## src/rtl/conv_scan_counter_pkg.sv

```systemverilog
// Shared types and width helpers for the convolution coordinate scanner.
package conv_scan_counter_pkg;

  typedef enum logic [1:0] {
    StIdle,
    StScan,
    StDone
  } state_e;

  function automatic int unsigned clog2_min1(input int unsigned v);
    return (v <= 1) ? 1 : $clog2(v);
  endfunction

  // The extra bit keeps the input coordinate signed.
  function automatic int unsigned calc_xw(input int unsigned in_w, input int unsigned k);
    return clog2_min1(in_w + k) + 1;
  endfunction

endpackage

```

## src/rtl/conv_scan_counter_if.sv

```systemverilog
// Control and coordinate bundle between the layer controller and the scanner.
interface conv_scan_counter_if
  import conv_scan_counter_pkg::*;
#(
  parameter int unsigned OUT_W = 30,
  parameter int unsigned OUT_H = 30,
  parameter int unsigned IN_W  = 30,
  parameter int unsigned CH    = 16,
  parameter int unsigned K     = 3
);
  localparam int unsigned XCW = clog2_min1(OUT_W);
  localparam int unsigned YCW = clog2_min1(OUT_H);
  localparam int unsigned CCW = clog2_min1(CH);
  localparam int unsigned KW  = clog2_min1(K);
  localparam int unsigned XW  = calc_xw(IN_W, K);

  logic                  start;
  logic                  stall;
  logic                  abort;
  logic                  busy;
  logic                  valid;
  logic [XCW-1:0]        x;
  logic [YCW-1:0]        y;
  logic [CCW-1:0]        ch;
  logic [KW-1:0]         kx;
  logic [KW-1:0]         ky;
  logic signed [XW-1:0]  ix;
  logic signed [XW-1:0]  iy;
  logic                  pad;
  logic                  last_term;
  logic                  done;

  modport master (
    output start, stall, abort,
    input  busy, valid, x, y, ch, kx, ky, ix, iy, pad, last_term, done
  );

  modport slave (
    input  start, stall, abort,
    output busy, valid, x, y, ch, kx, ky, ix, iy, pad, last_term, done
  );

endinterface

```

## src/rtl/conv_wrap_counter.sv

```systemverilog
// Single wrapping counter stage; wrap feeds the inc of the next stage.
module conv_wrap_counter #(
  parameter int unsigned MAX   = 0,
  parameter int unsigned WIDTH = 1
) (
  input  logic             clk,
  input  logic             rst,
  input  logic             clr,
  input  logic             inc,
  output logic [WIDTH-1:0] value,
  output logic             wrap
);
  localparam logic [WIDTH-1:0] MaxV = WIDTH'(MAX);

  logic [WIDTH-1:0] value_q, value_d;

  assign wrap  = inc & (value_q == MaxV);
  assign value = value_q;

  always_comb begin
    value_d = value_q;
    if (clr) begin
      value_d = '0;
    end else if (inc) begin
      value_d = wrap ? '0 : value_q + 1'b1;
    end
  end

  always_ff @(posedge clk) begin
    if (rst) begin
      value_q <= '0;
    end else begin
      value_q <= value_d;
    end
  end

endmodule

```

## src/rtl/conv_scan_counter.sv

```systemverilog
// Walks every (y, x, ch, ky, kx) term of a conv layer and derives padded input coordinates.
module conv_scan_counter
  import conv_scan_counter_pkg::*;
#(
  parameter int unsigned OUT_W  = 30,
  parameter int unsigned OUT_H  = 30,
  parameter int unsigned IN_W   = 30,
  parameter int unsigned IN_H   = 30,
  parameter int unsigned CH     = 16,
  parameter int unsigned K      = 3,
  parameter int unsigned STRIDE = 1,
  parameter int unsigned PAD    = 1
) (
  input  logic                clk,
  input  logic                rst,
  conv_scan_counter_if.slave  bus
);
  localparam int unsigned XCW = clog2_min1(OUT_W);
  localparam int unsigned YCW = clog2_min1(OUT_H);
  localparam int unsigned CCW = clog2_min1(CH);
  localparam int unsigned KW  = clog2_min1(K);
  localparam int unsigned XW  = calc_xw(IN_W, K);

  localparam logic [XW-1:0]  StrideV = XW'(STRIDE);
  localparam logic [XW-1:0]  PadV    = XW'(PAD);
  localparam logic [XW-1:0]  InWV    = XW'(IN_W);
  localparam logic [XW-1:0]  InHV    = XW'(IN_H);
  localparam logic [KW-1:0]  KLast   = KW'(K - 1);
  localparam logic [CCW-1:0] ChLast  = CCW'(CH - 1);

  state_e state_q, state_d;

  logic [4:0]     inc, wrap;
  logic           clr;
  logic           scan;
  logic [KW-1:0]  kx_cnt, ky_cnt;
  logic [CCW-1:0] ch_cnt;
  logic [XCW-1:0] x_cnt;
  logic [YCW-1:0] y_cnt;
  logic [XW-1:0]  ix_raw, iy_raw;
  logic           ix_out, iy_out;

  assign scan   = (state_q == StScan);
  assign inc[0] = scan & ~bus.stall & ~bus.abort;
  assign inc[4:1] = wrap[3:0];
  assign clr    = scan & bus.abort;

  conv_wrap_counter #(.MAX(K - 1), .WIDTH(KW)) u_kx (
    .clk(clk), .rst(rst), .clr(clr), .inc(inc[0]), .value(kx_cnt), .wrap(wrap[0])
  );
  conv_wrap_counter #(.MAX(K - 1), .WIDTH(KW)) u_ky (
    .clk(clk), .rst(rst), .clr(clr), .inc(inc[1]), .value(ky_cnt), .wrap(wrap[1])
  );
  conv_wrap_counter #(.MAX(CH - 1), .WIDTH(CCW)) u_ch (
    .clk(clk), .rst(rst), .clr(clr), .inc(inc[2]), .value(ch_cnt), .wrap(wrap[2])
  );
  conv_wrap_counter #(.MAX(OUT_W - 1), .WIDTH(XCW)) u_x (
    .clk(clk), .rst(rst), .clr(clr), .inc(inc[3]), .value(x_cnt), .wrap(wrap[3])
  );
  conv_wrap_counter #(.MAX(OUT_H - 1), .WIDTH(YCW)) u_y (
    .clk(clk), .rst(rst), .clr(clr), .inc(inc[4]), .value(y_cnt), .wrap(wrap[4])
  );

  always_comb begin
    state_d = state_q;
    unique case (state_q)
      StIdle:  if (bus.start && !bus.abort) state_d = StScan;
      StScan: begin
        if (bus.abort) begin
          state_d = StIdle;
        end else if (wrap[4]) begin
          state_d = StDone;
        end
      end
      StDone:  state_d = StIdle;
      default: state_d = StIdle;
    endcase
  end

  always_ff @(posedge clk) begin
    if (rst) begin
      state_q <= StIdle;
    end else begin
      state_q <= state_d;
    end
  end

  // Two's-complement wrap in XW bits yields the signed result directly.
  assign ix_raw = XW'(x_cnt) * StrideV + XW'(kx_cnt) - PadV;
  assign iy_raw = XW'(y_cnt) * StrideV + XW'(ky_cnt) - PadV;

  assign ix_out = ix_raw[XW-1] | (ix_raw >= InWV);
  assign iy_out = iy_raw[XW-1] | (iy_raw >= InHV);

  assign bus.busy      = scan;
  assign bus.valid     = scan;
  assign bus.done      = (state_q == StDone);
  assign bus.x         = x_cnt;
  assign bus.y         = y_cnt;
  assign bus.ch        = ch_cnt;
  assign bus.kx        = kx_cnt;
  assign bus.ky        = ky_cnt;
  assign bus.ix        = $signed(ix_raw);
  assign bus.iy        = $signed(iy_raw);
  assign bus.pad       = scan & (ix_out | iy_out);
  assign bus.last_term = scan & (kx_cnt == KLast) & (ky_cnt == KLast) & (ch_cnt == ChLast);

endmodule

```

## src/flat_wrapper.sv

```systemverilog
// flat-port wrapper written by rule: the top's interface ports become plain ports
module conv_scan_counter_flat import conv_scan_counter_pkg::*;
#(
  parameter int unsigned OUT_W  = 30,
  parameter int unsigned OUT_H  = 30,
  parameter int unsigned IN_W   = 30,
  parameter int unsigned IN_H   = 30,
  parameter int unsigned CH     = 16,
  parameter int unsigned K      = 3,
  parameter int unsigned STRIDE = 1,
  parameter int unsigned PAD    = 1
)
  (clk, rst, bus_start, bus_stall, bus_abort, bus_busy, bus_valid, bus_x, bus_y, bus_ch, bus_kx, bus_ky, bus_ix, bus_iy, bus_pad, bus_last_term, bus_done);
  conv_scan_counter_if #(.OUT_W(OUT_W), .OUT_H(OUT_H), .IN_W(IN_W), .CH(CH), .K(K)) bus_i ();
  input  logic clk;
  input  logic rst;
  input wire logic [$bits(bus_i.start)-1:0] bus_start;
  input wire logic [$bits(bus_i.stall)-1:0] bus_stall;
  input wire logic [$bits(bus_i.abort)-1:0] bus_abort;
  output wire logic [$bits(bus_i.busy)-1:0] bus_busy;
  output wire logic [$bits(bus_i.valid)-1:0] bus_valid;
  output wire logic [$bits(bus_i.x)-1:0] bus_x;
  output wire logic [$bits(bus_i.y)-1:0] bus_y;
  output wire logic [$bits(bus_i.ch)-1:0] bus_ch;
  output wire logic [$bits(bus_i.kx)-1:0] bus_kx;
  output wire logic [$bits(bus_i.ky)-1:0] bus_ky;
  output wire logic [$bits(bus_i.ix)-1:0] bus_ix;
  output wire logic [$bits(bus_i.iy)-1:0] bus_iy;
  output wire logic [$bits(bus_i.pad)-1:0] bus_pad;
  output wire logic [$bits(bus_i.last_term)-1:0] bus_last_term;
  output wire logic [$bits(bus_i.done)-1:0] bus_done;
  assign bus_i.start = bus_start;
  assign bus_i.stall = bus_stall;
  assign bus_i.abort = bus_abort;
  assign bus_busy = bus_i.busy;
  assign bus_valid = bus_i.valid;
  assign bus_x = bus_i.x;
  assign bus_y = bus_i.y;
  assign bus_ch = bus_i.ch;
  assign bus_kx = bus_i.kx;
  assign bus_ky = bus_i.ky;
  assign bus_ix = bus_i.ix;
  assign bus_iy = bus_i.iy;
  assign bus_pad = bus_i.pad;
  assign bus_last_term = bus_i.last_term;
  assign bus_done = bus_i.done;
  conv_scan_counter #(.OUT_W(OUT_W), .OUT_H(OUT_H), .IN_W(IN_W), .IN_H(IN_H), .CH(CH), .K(K), .STRIDE(STRIDE), .PAD(PAD)) u_core (.clk(clk), .rst(rst), .bus(bus_i));
endmodule
```

## config.mk

```make
export PLATFORM = asap7
export DESIGN_NAME = conv_scan_counter_flat
export DESIGN_NICKNAME = d
export VERILOG_FILES = /design/src/rtl/conv_scan_counter_pkg.sv /design/src/rtl/conv_scan_counter_if.sv /design/src/rtl/conv_wrap_counter.sv /design/src/rtl/conv_scan_counter.sv /design/src/flat_wrapper.sv
export SDC_FILE = /design/constraint.sdc
export NUM_CORES = 1
export LEC_CHECK = 0
export BUFFER_PORTS_ARGS = -buffer_cell BUFx2_ASAP7_75t_R
export CAP_MARGIN = 25
export CORE_MARGIN = 3
export CORE_UTILIZATION = 50
export CORNER = BC
export DETAILED_ROUTE_END_ITERATION = 8
export HOLD_SLACK_MARGIN = 8.0
export PLACE_DENSITY = 0.86
export SLEW_MARGIN = 30
export SYNTH_ARGS = -nofsm -noshare
export SYNTH_HDL_FRONTEND = slang
export SYNTH_HIERARCHICAL = 1
export SYNTH_MINIMUM_KEEP_SIZE = 0
export SYNTH_SLANG_ARGS = --single-unit
```

## constraint.sdc

```tcl
# times in ps, capacitances in fF
create_clock -name clk -period 492 [get_ports clk]
set_clock_uncertainty 15 [all_clocks]
set_input_delay 49.2 -clock clk [delete_from_list [all_inputs] [get_ports clk]]
set_output_delay 49.2 -clock clk [all_outputs]
set_load 1 [all_outputs]
```

## Yosys cells after proc, flatten, opt, wreduce, memory -nomap -nowiden

Cells that the tools add are included.

- Flip-flop bits (word level): 20
- Logic and storage cells: 57
- Bits of input ports: 5
- Output and inout port bits: 37

- Order comparisons: 2
- $add $sub $neg: 9
- Mux-type cells: 9
- Reduce and logical (&&, ||, !) cells: 5
- Eq/ne operators: 9
- Bitwise gates (word level): 17

Operators with widths:

| operator | number |
|---|---|
| 7-bit by 5-bit greater-or-equal comparator with 1-bit output, second input constant | 2 |
| 7-bit by 1-bit subtractor with 7-bit output, second input constant | 2 |
| 5-bit by 2-bit adder with 6-bit output | 2 |
| 1-bit bitwise AND | 12 |
| 5-bit by 1-bit adder with 5-bit output, second input constant | 2 |
| 5-bit equality test, second input constant | 2 |
| 2-bit two-way mux | 5 |
| 5-bit two-way mux | 2 |
| 2-bit equality test, second input constant | 3 |
| 2-bit by 1-bit adder with 2-bit output, second input constant | 2 |
| 4-bit by 1-bit adder with 4-bit output, second input constant | 1 |
| 4-bit equality test, second input constant | 1 |
| 4-bit two-way mux | 1 |
| 2-bit case mux with 2 select lines | 1 |
| 3-bit != test, second input constant | 1 |
| 1-bit OR | 3 |
| 2-bit by 1-bit equality test with 1-bit output, second input constant | 1 |
| 2-bit zero test | 1 |
| 2-bit by 1-bit != test with 1-bit output, second input constant | 1 |
| 1-bit NOT | 2 |
| 2-bit AND reduction | 1 |
| 2-bit OR reduction | 1 |
| 1-bit logical AND | 1 |
| 1-bit zero test | 1 |

## Depth between registers and ports, before layout

- Depth in word-level cells: 11
- Gate-level depth with buffers: 15
- Gate-level depth less buffers: 15

## Hierarchy

Netlist, hierarchy kept.

Modules (own cells, without submodules):

| module | cells an instance | area each (um2) | sequential area each (um2) | instances |
|---|---|---|---|---|
| conv_scan_counter | 69 | 8.019 | 0.583 | 1 |
| conv_wrap_counter at u_core.u_x ... | 31 | 3.922 | 1.458 | 2 |
| conv_wrap_counter at u_core.u_ch | 23 | 2.887 | 1.166 | 1 |
| conv_wrap_counter at u_core.u_kx ... | 12 | 1.443 | 0.583 | 2 |

## Worst setup path before layout

OpenSTA, ideal clock, no wires.

- Path type: reg2reg
- Start point: register u_core.state_q[1]
- End point: register u_core.state_q[0]
- Data arrival time: 349.0 ps
- Setup time: 7.0 ps
- Required time: 470.0 ps
- Setup slack: 121.0 ps
- Stages on the path, launching flop included: 16
- Path through: DFFHQNx1 INVx1 OR4x1 INVx1 AND3x1 AND3x1 INVx1 OR4x1 INVx1 AND3x1 AND4x2 AND3x1 AND4x2 NOR2x1 AO21x1 AND3x1

- Longest elaborated chain between the ends: 10
- Elaborated cells on any way between the ends: 13
- Those cells by class: 3 x eq/ne; 1 x mux; 7 x bitwise; 2 x reduce/logical

Ends and longest elaborated chain:

| what | line | source |
|---|---|---|
| start: declaration | conv_scan_counter.sv:31 | `state_e state_q, state_d;` |
| start signal: assignment | conv_scan_counter.sv:82 | `state_q <= StIdle;` |
| start signal: assignment | conv_scan_counter.sv:84 | `state_q <= state_d;` |
| 2-bit by 1-bit equality test with 1-bit output | conv_scan_counter.sv:43 | `assign scan = (state_q == StScan);` |
| 1-bit bitwise AND (2 in series) | conv_scan_counter.sv:44 | `assign inc[0] = scan & ~bus.stall & ~bus.abort;` |
| via u_core.inc[0] | conv_scan_counter.sv:33 | `logic [4:0] inc, wrap;` |
| 1-bit bitwise AND | conv_wrap_counter.sv:17 | `assign wrap = inc & (value_q == MaxV);` |
| via u_core.inc[1] | conv_scan_counter.sv:33 |  |
| 1-bit bitwise AND | conv_wrap_counter.sv:17 |  |
| via u_core.inc[2] | conv_scan_counter.sv:33 |  |
| 1-bit bitwise AND | conv_wrap_counter.sv:17 |  |
| via u_core.inc[3] | conv_scan_counter.sv:33 |  |
| 1-bit bitwise AND | conv_wrap_counter.sv:17 |  |
| via u_core.inc[4] | conv_scan_counter.sv:33 |  |
| 1-bit bitwise AND | conv_wrap_counter.sv:17 |  |
| via u_core.wrap[4] | conv_scan_counter.sv:33 |  |
| 3-bit != test (no source line) | n/a |  |
| 2-bit AND reduction (no source line) | n/a |  |

The timed path passes the listed nets, and every way through them passes these cells.
A chain may end at the register's enable or synchronous reset.

## Final worst setup path

Ends and elaborated chain as after synthesis.

==> results.sh <==
export IMPL_p_per_cell_area_nw_per_um2=3909
export IMPL_hold_path_class="input pin to flip-flop"
export IMPL_tritoncts="built"
export IMPL_final_setup_viol_count=0
export IMPL_dp_hpwl_um=432.2
export IMPL_m4_length_um=66
export IMPL_synth_adder_area_share=0.01887
export IMPL_seq_area_frac_synth=0.2695
export IMPL_design_final_nets=229
export IMPL_crit_required_ps=517
export IMPL_cts_path_max_buffers=2
export IMPL_final_hold_viol_count=0
export IMPL_cp_end_kind="flip-flop"
export IMPL_status="completed"
export IMPL_detailedRoute_firstIterationViolations=44
export IMPL_hold_path_depth=3
export IMPL_clock_sink_count=20
export IMPL_synth_cell_area_sq_um=21.64
export IMPL_post_cts_setup_driven_buffer_insertion_count=0
export IMPL_startpoint_types="flip-flop"
export IMPL_postCtsResizedCells=0
export IMPL_synth_ff_latch_count=20
export IMPL_chipHeight_um=12.58
export IMPL_r2r_worst_path_cells=15
export IMPL_synth_xor_area_share=0.1044
export IMPL_fin_crit_sh=0.7846
export IMPL_initial_utilization=0.5332
export IMPL_viasPerCell=6.670
export IMPL_critical_path_peak_fanout=6
export IMPL_final_estimated_routing_congestion_in_global_placement=0.5143
export IMPL_timing_worst_slew_pin_value_ps=50.58
export IMPL_max_cap_violations=0
export IMPL_grt_overflow_total=0
export IMPL_synth_lib_cells_used_distinct=32
export IMPL_peakVddDrop_v=0.001420
export IMPL_final_max_slew_viol_count=0
export IMPL_grt_setup_unrepaired="no"
export IMPL_design_core_area_sq_um=40.58
export IMPL_areaGrowthSynthToFinish_pct=20.35
export IMPL_yosys_most_used_dff="DFFHQNx1"
export IMPL_inserted_clock_buffers=3
export IMPL_cellLeakagePower_nw=19.31
export IMPL_dominant_combinational_cell_family_by_area_after_synthesis="simple AND/OR/NAND/NOR gates"
export IMPL_rr_startpoint="u_core/state_q[1]$_SDFFE_PP0P_"
export IMPL_die_width_um=12.58
export IMPL_period_needed_ps=386.0
export IMPL_wl_m2_um=193
export IMPL_insertedDiodeCount=0
export IMPL_clock_pin_slew_worst_setup_and_hold_paths_ps=29
export IMPL_synth_most_common_cell="OA21x2"
export IMPL_port_buffers=41
export IMPL_maximum_number_of_pins_on_one_net_before_global_route_repair=13
export IMPL_holdCritStartpoint="bus_start"
export IMPL_synth_compound_gate_area_share=0.2204
export IMPL_post_synth_top_area_fraction=0.2695
export IMPL_dieArea_sq_um=158.2
export IMPL_drtPass1Iterations=3
export IMPL_m3_length_um=239
export IMPL_layout_filler_cells=224
export IMPL_arrival_ps=411
export IMPL_setup_total_negative_slack_ps=0
export IMPL_whs_ps=18.62
export IMPL_drt_drc_violations_left=0
export IMPL_crit_type="flip-flop to flip-flop"
export IMPL_normalized_max_slew_margin=0.8419
export IMPL_floorplan_io_pins=42
export IMPL_cts_hold_buf=0
export IMPL_ys_warn_count=38
export IMPL_synthesized_netlist_net_count=185
export IMPL_routed_wire_length_per_instance_um=1.936
export IMPL_antenna_left=0
export IMPL_min_to="u_core/state_q[0]$_SDFFE_PP0P_"
export IMPL_proportion_of_synthesized_flip_flops_having_asynchronous_set_or_reset=0
export IMPL_htreeDepth=1
export IMPL_top_area_cells_in_the_synthesized_netlist="DFFHQNx1 (27%), OA21x2 (11%), XNOR2x2 (8.2%)"
export IMPL_clock_fmax_ghz=2.591
export IMPL_first_pass_grt_wire_length_um=792
export IMPL_grt_use_total=0.03759
export IMPL_avgSynthCellArea_sq_um=0.1216
export IMPL_worst_r2r_endpoint="u_core/state_q[0]$_SDFFE_PP0P_"
export IMPL_synth_cells=178
export IMPL_route_final_wire_length_um=517
export IMPL_library_cell_with_the_largest_summed_area_after_synthesis="DFFHQNx1"
export IMPL_dr_vias=1781
export IMPL_synth_simple_gate_area_frac=0.2978
export IMPL_rows=23
export IMPL_post_route_cells_drive_above_1_share=0.5249
export IMPL_worst_r2r_setup_slack_ps=106
export IMPL_most_common_library_cells_after_synthesis="OA21x2 (23), DFFHQNx1 (20), INVx1 (19)"
export IMPL_clockRootBuffer="BUFx2"
export IMPL_first_global_vias=1581
export IMPL_worstSkewPairLatency_ps=36
## metal layers
layer  global-route usage  vias up  share of wire
M7                      0        -              0
M6                      0        0              0
M1                      -      704              -
M2                0.07571      941           0.37
M4                0.02329       23           0.13
M3                0.07400      113           0.46
M5               0.009721        0          0.037
## worst max path at each step
stage	start	end	slack, ps	cells past startpoint
after floorplan	u_core/state_q[1]$_SDFFE_PP0P_	u_core/state_q[0]$_SDFFE_PP0P_	121	15
after global placement	bus_abort	u_core/state_q[0]$_SDFFE_PP0P_	98	15
after detailed placement	bus_abort	u_core/state_q[0]$_SDFFE_PP0P_	93	15
after CTS	u_core/state_q[1]$_SDFFE_PP0P_	u_core/state_q[0]$_SDFFE_PP0P_	108	15
after global routing	u_core/state_q[1]$_SDFFE_PP0P_	u_core/state_q[0]$_SDFFE_PP0P_	93	15
final	u_core/state_q[1]$_SDFFE_PP0P_	u_core/state_q[0]$_SDFFE_PP0P_	106	15
## critical path, cell delays in order, from the launching register on
cell      delay (ps)
DFFHQNx1          50
INVx1             11
OR4x1             24
INVx1             17
AND3x1            32
AND3x1            32
INVx1             16
OR4x1             29
INVx1             20
AND3x1            22
AND4x2            34
AND3x1            21
AND4x2            28
NOR2x1             8
AO21x1            17
AND3x1            12
## area by class of cell
cell class	count	area [sq um]	share of cell area
sequential	20	5.832	0.2240
tap	46	1.341	0.05151
timing repair buffer	41	2.989	0.1148
inverter	33	1.706	0.06551
multi-input combinational	123	13.88	0.5330
clock buffer	3	0.2187	0.008399
clock inverter	1	0.07290	0.002800
## power by group
part           internal, mW  switching (mW)  leakage (nW)
clock               0.00948          0.0211         0.179
sequential           0.0611        0.000380          3.30
combinational       0.00506         0.00466          15.8
## layout by cell type (no fill, tap or decap)
cell type	netlist	routed
OR2x2	3	3
AND5x1	4	4
INVx1	19	19
NOR2x1	16	16
OR4x1	7	7
XOR2x2	2	2
FAx1	2	2
OA21x2	23	23
AO31x2	2	2
XNOR2x2	11	11
DFFHQNx1	20	20
AND4x1	7	7
NOR2x2	1	1
AO32x1	3	3
OA31x2	2	2
INVx3	0	1
AND3x2	1	1
AND3x1	15	15
AND4x2	4	4
INVx2	12	12
AND2x2	1	1
AND2x4	1	1
BUFx2	1	44
OR3x2	2	2
AO21x1	5	5
OR3x1	3	3
OA22x2	1	1
INVx4	2	2
OA211x2	3	3
NAND3x1	1	1
XNOR2x1	1	1
OAI21x1	2	2
## registers in the layout, summed over array words and instances (netlist names)
signal             cells
u_core/u_ky/value      2
u_core/u_ch/value      4
u_core/u_x/value       5
u_core/u_y/value       5
u_core/u_kx/value      2
u_core/state_q         2
## per-stage QoR
step	std cells	setup slack (ps)	util	instance area (sq um)	power [mW]
after floorplan	178	121.0	-	21.64	0.07052
after detailed placement	263	93.22	0.6346	25.75	0.07379
final	267	106.0	0.6418	26.04	0.1018
after CTS	267	107.7	0.6418	26.04	0.1021
after global placement	263	97.53	0.6346	25.75	0.07374
after global routing	267	93.14	0.6418	26.04	0.1047
## cells by family after synthesis
group | Yosys count
AO/OA/AOI/OAI | 41
adder cells (fa/ha/maj) | 2
flip-flops | 20
AND/OR/NAND/NOR | 66
XOR/XNOR | 14
buffers and inverters | 35
Power figures use the tool's default switching activity.
